### config.mk
export PLATFORM = ihp-sg13g2
export DESIGN_NAME = plru_tree_array_flat
export DESIGN_NICKNAME = d
export VERILOG_FILES = /design/src/rtl/plru_tree_array_if.sv /design/src/rtl/plru_tree_array.sv /design/src/flat_wrapper.sv
export SDC_FILE = /design/constraint.sdc
export NUM_CORES = 1
export LEC_CHECK = 0
export BUFFER_PORTS_ARGS = -buffer_cell sg13g2_buf_1
export CELL_PAD_IN_SITES_DETAIL_PLACEMENT = 1
export CELL_PAD_IN_SITES_GLOBAL_PLACEMENT = 1
export CORE_ASPECT_RATIO = 0.7
export CORE_MARGIN = 20
export CORE_UTILIZATION = 50
export CTS_CLUSTER_DIAMETER = 200
export DETAILED_ROUTE_END_ITERATION = 16
export PLACE_DENSITY = 0.87
export SKIP_CTS_REPAIR_TIMING = 1
export SYNTH_ARGS = -nofsm -noshare
export SYNTH_HDL_FRONTEND = slang
export SYNTH_SLANG_ARGS = --single-unit
### constraint.sdc
create_clock -name clk -period 4.5 [get_ports clk]
set_clock_uncertainty 0.2 [all_clocks]
set_input_delay 1.125 -clock clk [delete_from_list [all_inputs] [get_ports clk]]
set_output_delay 1.125 -clock clk [all_outputs]
set_load 0.01 [all_outputs]
### src/rtl/plru_tree_array_if.sv
`default_nettype none
// ============================================================================
// Module      : plru_tree_array_if
// Description : Controller-side bundle for the tree pseudo-LRU state array.
//               master = cache controller, slave = plru_tree_array.
//               Flush : flush_req -> busy, flush_done
//               Touch : touch_valid, touch_index, touch_way
//               Query : query_valid, query_index, valid_mask, lock_mask
//                       -> victim_valid, victim_way, all_locked
// Revision    : 1.0 - initial release
// ============================================================================
interface plru_tree_array_if #(
  parameter int S_INDEX = 3,
  parameter int S_WAY   = 3
);
  localparam int WAYS = 2 ** S_WAY;

  logic               flush_req;
  logic               busy;
  logic               flush_done;
  logic               touch_valid;
  logic [S_INDEX-1:0] touch_index;
  logic [S_WAY-1:0]   touch_way;
  logic               query_valid;
  logic [S_INDEX-1:0] query_index;
  logic [WAYS-1:0]    valid_mask;
  logic [WAYS-1:0]    lock_mask;
  logic               victim_valid;
  logic [S_WAY-1:0]   victim_way;
  logic               all_locked;

  modport master (
    output flush_req, touch_valid, touch_index, touch_way,
           query_valid, query_index, valid_mask, lock_mask,
    input  busy, flush_done, victim_valid, victim_way, all_locked
  );

  modport slave (
    input  flush_req, touch_valid, touch_index, touch_way,
           query_valid, query_index, valid_mask, lock_mask,
    output busy, flush_done, victim_valid, victim_way, all_locked
  );
endinterface
`default_nettype wire

### src/rtl/plru_tree_array.sv
`default_nettype none
// ============================================================================
// Module      : plru_tree_array
// Description : Per-set tree pseudo-LRU replacement state for an N-way
//               set-associative cache. Heap-ordered tree per set; node bit 1
//               steers the victim search into the lower half. Supports lock
//               masks, invalid-way-first choice, same-cycle touch forwarding
//               and a one-set-per-cycle flush sweep.
// Ports       : clk  - clock, rising edge
//               rst  - asynchronous active-low reset
//               bus  - plru_tree_array_if.slave (flush / touch / query)
// Revision    : 1.0 - initial release
// ============================================================================
module plru_tree_array #(
  parameter int S_INDEX = 3,
  parameter int S_WAY   = 3
) (
  input  wire logic        clk,
  input  wire logic        rst,
  plru_tree_array_if.slave bus
);
  localparam int SETS  = 2 ** S_INDEX;
  localparam int WAYS  = 2 ** S_WAY;
  localparam int NODES = WAYS - 1;

  localparam logic [0:0] ST_IDLE  = 1'b0;
  localparam logic [0:0] ST_FLUSH = 1'b1;

  logic [0:0]       state;
  logic [0:0]       state_nxt;
  logic [S_INDEX:0] flush_cnt;
  logic             flush_last;
  logic             flush_done;
  logic             busy;
  logic             flush_we;
  logic             touch_en;
  logic             query_en;

  logic [NODES-1:0] tree_mem [SETS];
  logic [NODES-1:0] touch_old;
  logic [NODES-1:0] touch_new;
  logic [NODES-1:0] query_tree;

  logic             inv_found;
  logic [S_WAY-1:0] inv_way;
  logic [S_WAY-1:0] tree_way;
  logic             sel_all_locked;
  logic [S_WAY-1:0] sel_way;

  logic             victim_valid;
  logic [S_WAY-1:0] victim_way;
  logic             all_locked;

  // --------------------------------------------------------------------------
  // Flush FSM: state register
  // --------------------------------------------------------------------------
  always_ff @(posedge clk or negedge rst) begin
    if (!rst) begin
      state      <= ST_IDLE;
      flush_cnt  <= '0;
      flush_done <= 1'b0;
    end else begin
      state      <= state_nxt;
      flush_done <= (state == ST_FLUSH) && flush_last;
      if (state == ST_FLUSH) begin
        flush_cnt <= flush_last ? '0 : flush_cnt + 1'b1;
      end
    end
  end

  // Flush FSM: next-state logic
  always_comb begin
    state_nxt  = state;
    flush_last = (flush_cnt == (S_INDEX + 1)'(SETS - 1));
    case (state)
      ST_IDLE:  if (bus.flush_req) state_nxt = ST_FLUSH;
      ST_FLUSH: if (flush_last)    state_nxt = ST_IDLE;
      default:  state_nxt = ST_IDLE;
    endcase
  end

  // Flush FSM: outputs. A touch coinciding with flush_req is discarded; a
  // query in that cycle is still served from the pre-flush tree.
  always_comb begin
    busy     = (state == ST_FLUSH);
    flush_we = (state == ST_FLUSH);
    touch_en = (state == ST_IDLE) && bus.touch_valid && !bus.flush_req;
    query_en = (state == ST_IDLE) && bus.query_valid;
  end

  // --------------------------------------------------------------------------
  // Touch: every node on the way's path points away from it. The node at
  // level l, position j lies on the path when the top l way bits equal j.
  // --------------------------------------------------------------------------
  assign touch_old = tree_mem[bus.touch_index];

  for (genvar l = 0; l < S_WAY; l++) begin : g_touch_lvl
    for (genvar j = 0; j < 2 ** l; j++) begin : g_touch_node
      localparam int K = 2 ** l - 1 + j;
      if (l == 0) begin : g_root
        assign touch_new[K] = bus.touch_way[S_WAY-1];
      end else begin : g_inner
        assign touch_new[K] = (32'(bus.touch_way[S_WAY-1 -: l]) == j)
                              ? bus.touch_way[S_WAY-1-l] : touch_old[K];
      end
    end
  end

  // Same-cycle forwarding of an accepted touch into the query.
  assign query_tree = (touch_en && (bus.touch_index == bus.query_index))
                      ? touch_new : tree_mem[bus.query_index];

  // --------------------------------------------------------------------------
  // Tree walk. Each level carries the way prefix chosen so far; the child
  // lock flags say whether a whole subtree is locked, in which case the walk
  // is forced to the sibling subtree.
  // --------------------------------------------------------------------------
  for (genvar l = 0; l < S_WAY; l++) begin : g_walk
    localparam int SPAN = 2 ** (S_WAY - l - 1);
    logic [2**l-1:0]     lvl_nodes;
    logic [2**(l+1)-1:0] child_lock;
    logic                node_bit;
    logic                go_lower;
    logic [l:0]          pfx;

    assign lvl_nodes = query_tree[2**l-1 +: 2**l];

    for (genvar j = 0; j < 2 ** (l + 1); j++) begin : g_child
      assign child_lock[j] = &bus.lock_mask[j*SPAN +: SPAN];
    end

    if (l == 0) begin : g_root
      assign node_bit = lvl_nodes[0];
      assign go_lower = node_bit ? !child_lock[0] : child_lock[1];
      assign pfx      = !go_lower;
    end else begin : g_inner
      assign node_bit = lvl_nodes[g_walk[l-1].pfx];
      assign go_lower = node_bit ? !child_lock[{g_walk[l-1].pfx, 1'b0}]
                                 :  child_lock[{g_walk[l-1].pfx, 1'b1}];
      assign pfx      = {g_walk[l-1].pfx, !go_lower};
    end
  end

  assign tree_way = g_walk[S_WAY-1].pfx;

  // Lowest-index unlocked invalid way (scan downward so the lowest wins).
  always_comb begin
    inv_found = 1'b0;
    inv_way   = '0;
    for (int w = WAYS - 1; w >= 0; w--) begin
      if (!bus.valid_mask[w] && !bus.lock_mask[w]) begin
        inv_found = 1'b1;
        inv_way   = S_WAY'(w);
      end
    end
  end

  always_comb begin
    sel_all_locked = &bus.lock_mask;
    if (sel_all_locked) sel_way = '0;
    else if (inv_found) sel_way = inv_way;
    else                sel_way = tree_way;
  end

  // --------------------------------------------------------------------------
  // Tree storage
  // --------------------------------------------------------------------------
  always_ff @(posedge clk or negedge rst) begin
    if (!rst) begin
      for (int s = 0; s < SETS; s++) tree_mem[s] <= '1;
    end else if (flush_we) begin
      tree_mem[flush_cnt[S_INDEX-1:0]] <= '1;
    end else if (touch_en) begin
      tree_mem[bus.touch_index] <= touch_new;
    end
  end

  // Registered victim result, held until the next accepted query.
  always_ff @(posedge clk or negedge rst) begin
    if (!rst) begin
      victim_valid <= 1'b0;
      victim_way   <= '0;
      all_locked   <= 1'b0;
    end else begin
      victim_valid <= query_en;
      if (query_en) begin
        victim_way <= sel_way;
        all_locked <= sel_all_locked;
      end
    end
  end

  assign bus.busy         = busy;
  assign bus.flush_done   = flush_done;
  assign bus.victim_valid = victim_valid;
  assign bus.victim_way   = victim_way;
  assign bus.all_locked   = all_locked;
endmodule
`default_nettype wire
### src/flat_wrapper.sv
// flat-port wrapper written by rule: the top's interface ports become plain ports
module plru_tree_array_flat 
#(
  parameter int S_INDEX = 3,
  parameter int S_WAY   = 3
)
  (clk, rst, bus_flush_req, bus_touch_valid, bus_touch_index, bus_touch_way, bus_query_valid, bus_query_index, bus_valid_mask, bus_lock_mask, bus_busy, bus_flush_done, bus_victim_valid, bus_victim_way, bus_all_locked);
  plru_tree_array_if #(.S_INDEX(S_INDEX), .S_WAY(S_WAY)) bus_i ();
  input  wire logic clk;
  input  wire logic rst;
  input wire logic [$bits(bus_i.flush_req)-1:0] bus_flush_req;
  input wire logic [$bits(bus_i.touch_valid)-1:0] bus_touch_valid;
  input wire logic [$bits(bus_i.touch_index)-1:0] bus_touch_index;
  input wire logic [$bits(bus_i.touch_way)-1:0] bus_touch_way;
  input wire logic [$bits(bus_i.query_valid)-1:0] bus_query_valid;
  input wire logic [$bits(bus_i.query_index)-1:0] bus_query_index;
  input wire logic [$bits(bus_i.valid_mask)-1:0] bus_valid_mask;
  input wire logic [$bits(bus_i.lock_mask)-1:0] bus_lock_mask;
  output wire logic [$bits(bus_i.busy)-1:0] bus_busy;
  output wire logic [$bits(bus_i.flush_done)-1:0] bus_flush_done;
  output wire logic [$bits(bus_i.victim_valid)-1:0] bus_victim_valid;
  output wire logic [$bits(bus_i.victim_way)-1:0] bus_victim_way;
  output wire logic [$bits(bus_i.all_locked)-1:0] bus_all_locked;
  assign bus_i.flush_req = bus_flush_req;
  assign bus_i.touch_valid = bus_touch_valid;
  assign bus_i.touch_index = bus_touch_index;
  assign bus_i.touch_way = bus_touch_way;
  assign bus_i.query_valid = bus_query_valid;
  assign bus_i.query_index = bus_query_index;
  assign bus_i.valid_mask = bus_valid_mask;
  assign bus_i.lock_mask = bus_lock_mask;
  assign bus_busy = bus_i.busy;
  assign bus_flush_done = bus_i.flush_done;
  assign bus_victim_valid = bus_i.victim_valid;
  assign bus_victim_way = bus_i.victim_way;
  assign bus_all_locked = bus_i.all_locked;
  plru_tree_array #(.S_INDEX(S_INDEX), .S_WAY(S_WAY)) u_core (.clk(clk), .rst(rst), .bus(bus_i));
endmodule
==> results of run 1 <==
==> worst max-delay path, stage by stage <==
cell and delay [ps]:
buf_1 220, buf_1 310, mux2_1 240, mux4_1 220, a21o_1 150, and4_1 120, a221oi_1 250, o21ai_1 180
and3_1 120, or4_1 200
==> per-layer routing <==
metal	global-route usage	vias to the layer above	wire length (µm)	share of wire
Metal1	-	1981	-	-
Metal2	0.2409	2052	10450	0.51
Metal3	0.1642	84	9417	0.46
Metal4	0.0001614	0	520	0.026
Metal5	0	-	0	0
==> placed cells by master (no fill, tap or decap), drive strengths merged <==
master,netlist,routed
buf,44,93
o21ai,68,68
dfrbpq,67,67
nand3,62,62
nor2,42,42
nand2,34,34
inv,17,30
nand2b,25,25
mux2,21,21
nor2b,18,18
a21oi,16,16
nor3,15,15
mux4,14,14
or2,8,8
a221oi,8,8
and2,7,7
and4,5,5
a22oi,5,5
nand4,5,5
a21o,5,5
or3,5,5
nand3b,4,4
xnor2,4,4
nor4,4,4
xor2,2,2
and3,2,2
or4,1,1
==> sequential cells by signal, indices dropped and copies added, names as in the netlist <==
register                 cells
u_core.tree_mem             56
u_core.flush_cnt             4
u_core.bus.victim_way        3
u_core.bus.all_locked        1
u_core.bus.busy              1
u_core.bus.flush_done        1
u_core.bus.victim_valid      1
==> report_power, final <==
group / total (W) / internal, W / switching [W]
clock: 0.000769 / 0.000540 / 0.000229
combinational: 0.000451 / 0.000183 / 0.000268
sequential: 0.00112 / 0.00102 / 0.0000998
total: 0.00234 / 0.00175 / 0.000596
==> synth_stat cells <==
| cell | n | share of area |
|---|---|---|
| nor4_2 | 1 | 0.0028 |
| mux2_1 | 21 | 0.048 |
| nand2b_1 | 25 | 0.029 |
| nand2_1 | 33 | 0.030 |
| and3_1 | 2 | 0.0032 |
| buf_1 | 33 | 0.030 |
| nor2_2 | 1 | 0.0014 |
| nand4_1 | 5 | 0.0069 |
| and2_1 | 7 | 0.0081 |
| and4_1 | 5 | 0.0092 |
| nand3b_1 | 4 | 0.0065 |
| or3_1 | 5 | 0.0081 |
| dfrbpq_1 | 67 | 0.42 |
| o21ai_1 | 68 | 0.078 |
| nand2_2 | 1 | 0.0014 |
| inv_1 | 17 | 0.012 |
| nand3_1 | 62 | 0.071 |
| nor2_1 | 41 | 0.038 |
| a21oi_1 | 16 | 0.018 |
| a22oi_1 | 5 | 0.0069 |
| nor4_1 | 3 | 0.0042 |
| buf_2 | 6 | 0.0069 |
| or4_1 | 1 | 0.0018 |
| buf_4 | 4 | 0.0074 |
| or2_1 | 8 | 0.0092 |
| mux4_1 | 14 | 0.068 |
| nor3_1 | 15 | 0.017 |
| buf_8 | 1 | 0.0030 |
| a21o_1 | 5 | 0.0081 |
| nor2b_1 | 18 | 0.021 |
| a221oi_1 | 8 | 0.015 |
| xnor2_1 | 4 | 0.0074 |
| xor2_1 | 2 | 0.0037 |
==> how the worst min path moves through the flow <==
stage / cells past startpoint / to / slack [ps] / from
floorplan: 1 / u_core.bus.flush_done / 30 / u_core.flush_cnt[3]
global placement: 1 / u_core.bus.flush_done / 50 / u_core.flush_cnt[3]
detailed placement: 1 / u_core.bus.flush_done / 50 / u_core.flush_cnt[3]
CTS: 1 / u_core.bus.flush_done / 60 / u_core.flush_cnt[3]
global route: 1 / u_core.bus.flush_done / 80 / u_core.flush_cnt[3]
finish: 1 / u_core.bus.flush_done / 60 / u_core.flush_cnt[3]
==> cell families after synthesis <==
family,share of synthesized area
AND/OR/NAND/NOR,0.2694
AO/OA/AOI/OAI,0.1266
flip-flops,0.4172
multiplexers,0.1162
XOR/XNOR,0.01107
buffers and inverters,0.05950
==> stage by stage <==
stage | hold WS, ps | util | cells | setup slack (ps) | area [µm²]
CTS | 59.74 | 0.5799 | 570 | 1439 | 8863
finish | 58.58 | 0.5799 | 570 | 1368 | 8863
global route | 77.25 | 0.5799 | 570 | 1357 | 8863
detailed placement | 52.28 | 0.5262 | 540 | 1145 | 8043
global placement | 45.69 | 0.5262 | 540 | 1166 | 8043
floorplan | 34.59 | - | 508 | 1808 | 7867
==> final cells by class <==
type	count	area, µm²
Multi-Input combinational cell	380	4117
Sequential cell	67	3282
Inverter	17	92.53
Clock inverter	13	70.76
Clock buffer	17	749.3
Fill cell	1021	6421
Timing Repair Buffer	76	551.6
==> impl_metrics.json, run 1 <==
{
  "synthCells": 508,
  "outcome": "complete, but fails checks",
  "fmax_mhz": 319.2,
  "worstSkewPairLatency_ps": 300,
  "ios": 37,
  "layout_min_cycle_time_ps": 3132,
  "cp_max_fo": 8,
  "row_count": 27,
  "startpoint": "bus_query_index[0]",
  "grt.total_usage": 0.09922,
  "drv_slew": 0,
  "finalSetupViolations": 0,
  "wl_per_cell_um": 35.78,
  "clk_pin_slew_worst_paths_ps": 30,
  "syn_to_final_growth_pct": 12.66,
  "rrSetupSlack_ps": 2180,
  "routed_wl_um": 20390,
  "grt-ovfl-total": 0,
  "critPathCaptureType": "flop",
  "ys_seq_area_frac": 0.4172,
  "period_share": 0.6961,
  "rr_startpoint": "u_core.bus.busy",
  "grt_pass1_wl_um": 30830,
  "vias": 4117,
  "worst_pin_slew_ps": 582.5,
  "cp-start-kind": "input port",
  "initial_utilization": 0.5147,
  "dr.pass1.iters": 4,
  "path_class": "in -> reg",
  "taps": 0,
  "p_leak_nw": 391.8,
  "max-vdd-ir-drop_v": 0.004857,
  "rsz0062_at_grt": "no",
  "power_density_nw_per_um2": 264.4,
  "drt_iter0_markers": 260,
  "antenna_found_initial": 0,
  "hold_viol": 0,
  "endpoint": "u_core.bus.victim_way[0]",
  "synth_fp_nets": 538,
  "synth-warning-count": 1,
  "core_um2": 15280,
  "drv_fanout": 1,
  "numCtsBuffers": 17,
  "antenna_cells": 0,
  "crit_arrival_ps": 3110,
  "worstRegToRegCells": 8,
  "violations": "fanout limit",
  "clock_sinks": 67,
  "avgSynthCellArea_um2": 15.49,
  "gp_congestion": 0.4795,
  "worst_ep_required_time_ps": 4480,
  "die_y_um": 145.0,
  "grt_pass1_vias": 4227,
  "worstHoldPathType": "reg -> reg",
  "cts_buffer_depth": 2,
  "ant_nets": 0,
  "ys_ff_latch": 67,
  "cts_tree": "built",
  "die_area_um2": 27530,
  "synth_cell_type_count": 33,
  "cts_root_buffer": "buf_8",
  "routed_via_density": 7.223,
  "max_cap_violations": 0,
  "drive_above_1_share": 0.03509,
  "syn_area_um2": 7867,
  "fin_total_pwr_w": 0.002344,
  "grt_max_degree": 17,
  "numPortBuffers": 36,
  "nets": 589,
  "r2r-end": "u_core.bus.victim_way[0]",
  "setup_tns_ps": 0,
  "htree_levels": 4,
  "die_x_um": 189.9,
  "dp_hpwl_um": 15770,
  "slew_headroom": 0.7677,
  "drc": 0
}
Power figures use the tool's default switching activity.
==> run 2, diff against run 1 <==
ABC_AREA = 1   (was not set)
CORE_UTILIZATION = 47   (was 50)
PLACE_DENSITY = 0.85   (was 0.87)
clock period = 2.9 ns   (was 4.5 ns; I/O delays follow)
==> impl_metrics.json, run 2 <==
{
  "n_fill_cell": 1298,
  "row_count": 29,
  "ant_nets": 0,
  "clk_pin_slew_worst_paths_ps": 30,
  "syn_to_final_growth_pct": 12.01,
  "drc": 0,
  "die_y_um": 153.3,
  "drv_slew": 0,
  "routed_via_density": 6.975,
  "top_register": "u_core.tree_mem",
  "synth_area_leaders": "dfrbpq_1 (38%), nand2_1 (13%), a21o_1 (6.3%)",
  "cts_root_buffer": "buf_8",
  "synth_fp_nets": 719,
  "grt_max_degree": 17,
  "max_cap_violations": 0,
  "vias": 5308,
  "synth_commonest_cells": "nand2_1 (149), inv_1 (79), nor2_1 (69)",
  "slew_headroom": 0.8253,
  "synth-warning-count": 1,
  "drv_fanout": 1,
  "numPortBuffers": 36,
  "pre_cts_ws_ps": 137.5,
  "period_share": 0.8856,
  "cp_max_fo": 8,
  "yosys.area.top_type": "dfrbpq_1",
  "initial_utilization": 0.4878,
  "die_x_um": 201.9,
  "htree_levels": 4,
  "nets": 780,
  "drt_iter0_markers": 466,
  "final_common_cell": "nand2_1",
  "worstSkewPairLatency_ps": 300,
  "setup_tns_ps": 0,
  "startpoint": "bus_touch_index[0]",
  "top_layer_used": "Metal5",
  "fmax_mhz": 389.4,
  "clock_sinks": 67,
  "seqPwrFrac": 0.456,
  "worst_ep_required_time_ps": 2870,
  "power_frac_comb": 0.260,
  "p_leak_nw": 460.4,
  "core_um2": 17680,
  "worst_pin_slew_ps": 438.0,
  "dp_hpwl_um": 19890,
  "largest_register_ff_count": 56,
  "grt_pass1_vias": 5247,
  "finalWorstSetupSlack_ps": 331.7,
  "avgSynthCellArea_um2": 12.52,
  "clkPwrFrac": 0.284,
  "reg.largest.list": "u_core.tree_mem (56), u_core.flush_cnt (4), u_core.bus.victim_way (3)",
  "drive_above_1_share": 0.04599,
  "crit_arrival_ps": 2540,
  "cp-start-kind": "input port",
  "synthFlopType": "dfrbpq_1",
  "switching_share": 0.3088,
  "synth_cell_type_count": 26,
  "grt_pass1_wl_um": 38780,
  "rr_startpoint": "u_core.bus.busy",
  "wl_metal3_um": 12320,
  "rsz0062_at_grt": "no",
  "outcome": "complete, but fails checks",
  "hp-start": "u_core.flush_cnt[3]",
  "antenna_cells": 0,
  "ys_ff_latch": 67,
  "ys_seq_area_frac": 0.3807,
  "violations": "fanout limit",
  "taps": 0,
  "grt-ovfl-total": 0,
  "synthMostInstantiatedCell": "nand2_1",
  "hold_viol": 0,
  "antenna_found_initial": 0,
  "max-vdd-ir-drop_v": 0.006621,
  "die_area_um2": 30960,
  "dr.pass1.iters": 5,
  "cts_buffer_depth": 2,
  "cts_tree": "built",
  "internal_power_w": 0.002952,
  "route.metal4.wl_um": 1625,
  "final_cell_area_um2": 9660,
  "path_class": "in -> reg",
  "layout_min_cycle_time_ps": 2568,
  "syn_area_um2": 8624,
  "finalSetupViolations": 0,
  "routed_wl_um": 25830,
  "grt.total_usage": 0.1109,
  "numCtsBuffers": 17,
  "power.switching_w": 0.001319,
  "wl_per_cell_um": 33.94,
  "place_area_um2": 8840,
  "gp_congestion": 0.5639,
  "power_density_nw_per_um2": 442.2,
  "synth_top_cell_area_share": 0.3807,
  "ios": 37,
  "wl_metal2_um": 11710,
  "critPathCaptureType": "flop",
  "final_cell_mix": "nand2_1 (149), inv_1 (92), nor2_1 (69), buf_1 (68), dfrbpq_1 (67)",
  "synthCells": 689,
  "worstHoldPathType": "reg -> reg"
}
run 2: final timing paths:
kind	to	slack [ps]	cells past startpoint
worst max register to register	u_core.bus.victim_way[0]	820	17
worst max-delay path	u_core.tree_mem[30]	330	12
min in group asynchronous	u_core.flush_cnt[1]	560	1
worst min register to register	u_core.bus.flush_done	60	1
worst min-delay path	u_core.bus.flush_done	60	1
max in group asynchronous	u_core.tree_mem[0]	1430	3
run 2: layer usage:
| layer | up-vias | GRT usage |
|---|---|---|
| Metal5 | - | 0 |
| Metal4 | 27 | 0.005620 |
| Metal3 | 270 | 0.1920 |
| Metal2 | 2519 | 0.2533 |
| Metal1 | 2492 | - |
run 2: metrics by stage:
stage                 util  hold WS, ps  power, W  cells
finish              0.5464        62.43  0.004271    761
global route        0.5464        81.91  0.004449    761
CTS                 0.5464        63.19  0.004248    761
detailed placement  0.5000        54.14  0.003005    731
global placement    0.5000        48.14  0.002942    731
floorplan                -        38.89  0.002592    689
run 2: cells by family (layout without fill, tap and decap cells):
logic type	count (synthesis)	in the layout	share of synthesized area
AND/OR/NAND/NOR	324	324	0.2999
AO/OA/AOI/OAI	186	186	0.2266
buffers and inverters	107	179	0.08439
flip-flops	67	67	0.3807
XOR/XNOR	5	5	0.008417
run 2: critical path, cell delays in order:
cell,delay (ps)
buf_1,130
buf_1,210
nor2b_1,350
nand2_1,160
nand2_1,80
nor2b_1,50
nand3_1,50
nand2_1,150
inv_1,310
a221oi_1,160
nand2_1,80
o21ai_1,60
run 2: cell type report:
cell class / instances / area [µm²] / share of cell area
Timing Repair Buffer: 69 / 502.6 / 0.05203
Multi-Input combinational cell: 515 / 4614 / 0.4776
Clock inverter: 13 / 70.76 / 0.007325
Clock buffer: 17 / 749.3 / 0.07757
Sequential cell: 67 / 3282 / 0.3398
Inverter: 80 / 440.9 / 0.04564
run 2: power groups by stage:
stage | Sequential (W) | Clock [W] | Combinational, W
2_1_floorplan | 0.00187 | 0 | 0.000717
3_3_place_gp | 0.00194 | 0 | 0.00101
3_5_place_dp | 0.00195 | 0 | 0.00105
4_1_cts | 0.00195 | 0.00122 | 0.00108
5_1_grt | 0.00198 | 0.00126 | 0.00121
6_report | 0.00195 | 0.00121 | 0.00111
==> run 3, diff against run 2 <==
MAX_ROUTING_LAYER = Metal4   (was not set)
==> impl_metrics.json, run 3 (same netlist as run 2, synthesis figures left out) <==
{
  "max_cap_violations": 0,
  "hold_viol": 0,
  "cpMostUsedCell": "nand2_1",
  "routed_via_density": 6.945,
  "outcome": "complete, but fails checks",
  "initial_utilization": 0.4878,
  "routed_wl_um": 25890,
  "die_area_um2": 30960,
  "drv_fanout": 1,
  "critPathCaptureType": "flop",
  "clock_sinks": 67,
  "wl_metal2_um": 11580,
  "antenna_cells": 0,
  "die_x_um": 201.9,
  "dp_hpwl_um": 19890,
  "slew_headroom": 0.8258,
  "core_um2": 17680,
  "critPathSlowestCell": "nor2b_1",
  "cp-start-kind": "input port",
  "grt-ovfl-total": 0,
  "row_count": 29,
  "finalSetupViolations": 0,
  "crit_chain": "buf_1, buf_1, nor2b_1, nand2_1, nand2_1, nor2b_1, nand3_1, nand2_1, inv_1, a221oi_1, nand2_1, o21ai_1",
  "drt_iter0_markers": 398,
  "wl_per_cell_um": 34.02,
  "setup_tns_ps": 0,
  "drv_slew": 0,
  "drc": 0,
  "vias": 5285,
  "route.metal4.wl_um": 1860,
  "grt_pass1_wl_um": 38920,
  "largest_register_ff_count": 56,
  "taps": 0,
  "reg.largest.list": "u_core.tree_mem (56), u_core.flush_cnt (4), u_core.bus.victim_way (3)",
  "syn_to_final_growth_pct": 12.01,
  "htree_levels": 4,
  "fmax_mhz": 385.1,
  "multi_input_area_um2": 4614,
  "top_register": "u_core.tree_mem",
  "final_common_cell": "nand2_1",
  "worst_pin_slew_ps": 436.7,
  "ios": 37,
  "cts_tree": "built",
  "dr.pass1.iters": 5,
  "antenna_found_initial": 0,
  "worst_ep_required_time_ps": 2870,
  "fin_cells": 761,
  "drive_above_1_share": 0.04599,
  "p_leak_nw": 460.4,
  "dp.cells": 731,
  "grt_pass1_vias": 5333,
  "max-vdd-ir-drop_v": 0.006659,
  "critPathMaxStageDelay_ps": 360,
  "register_area_um2": 3282,
  "top_layer_used": "Metal4",
  "die_y_um": 153.3,
  "worstHoldPathType": "reg -> reg",
  "period_share": 0.8954,
  "cp_top_family": "simple AND/OR/NAND/NOR gates",
  "violations": "fanout limit",
  "gp_congestion": 0.7025,
  "ant_nets": 0,
  "path_class": "in -> reg",
  "layout_min_cycle_time_ps": 2597,
  "wl_metal3_um": 12450,
  "n_fill_cell": 1298,
  "cts_buffer_depth": 2,
  "power_density_nw_per_um2": 442.5,
  "numCtsBuffers": 17,
  "grt_max_degree": 17,
  "clk_pin_slew_worst_paths_ps": 30,
  "numPortBuffers": 36,
  "cts_root_buffer": "buf_8",
  "crit_arrival_ps": 2570,
  "worstSkewPairLatency_ps": 300,
  "grt.total_usage": 0.1543,
  "rsz0062_at_grt": "no",
  "nets": 780,
  "cp_max_fo": 8,
  "whs_ps": 64.74,
  "timing.critical_path.buf_inv": 3,
  "final_cell_mix": "nand2_1 (149), inv_1 (92), nor2_1 (69), buf_1 (68), dfrbpq_1 (67)"
}
==> run 3: report_power, final <==
part	switching, W	internal, W
clock	0.000375	0.000838
sequential	0.000204	0.00175
combinational	0.000743	0.000366
==> run 3: through the flow <==
stage	area (µm²)	util	total power, W	worst slack (ps)
global route	9660	0.5464	0.004450	225.7
detailed placement	8840	0.5000	0.003005	137.5
finish	9660	0.5464	0.004274	303.3
global placement	8840	0.5000	0.002942	253.9
CTS	9660	0.5464	0.004248	437.6
floorplan	8624	-	0.002592	788.9
==> run 3: layout make-up <==
type | count | share of cell area
clock inverter | 13 | 0.007325
timing repair buffer | 69 | 0.05203
multi-input combinational | 515 | 0.4776
inverter | 80 | 0.04564
clock buffer | 17 | 0.07757
sequential | 67 | 0.3398
==> run 3: worst paths after layout <==
check                      cells after the start                  endpoint                start  slack (ps)
max                                           12       u_core.tree_mem[30]   bus_touch_index[0]         300
max in group asynchronous                      3        u_core.tree_mem[0]                  rst        1410
max reg2reg                                   17  u_core.bus.victim_way[0]      u_core.bus.busy         770
min                                            1     u_core.bus.flush_done  u_core.flush_cnt[3]          60
min in group asynchronous                      1       u_core.flush_cnt[1]                  rst         570
min reg2reg                                    1     u_core.bus.flush_done  u_core.flush_cnt[3]          60
==> run 3: metal layers <==
metal | up-vias | GRT usage
Metal5 | - | -
Metal4 | 0 | 0.007781
Metal3 | 315 | 0.1927
Metal2 | 2483 | 0.2506
Metal1 | 2487 | -
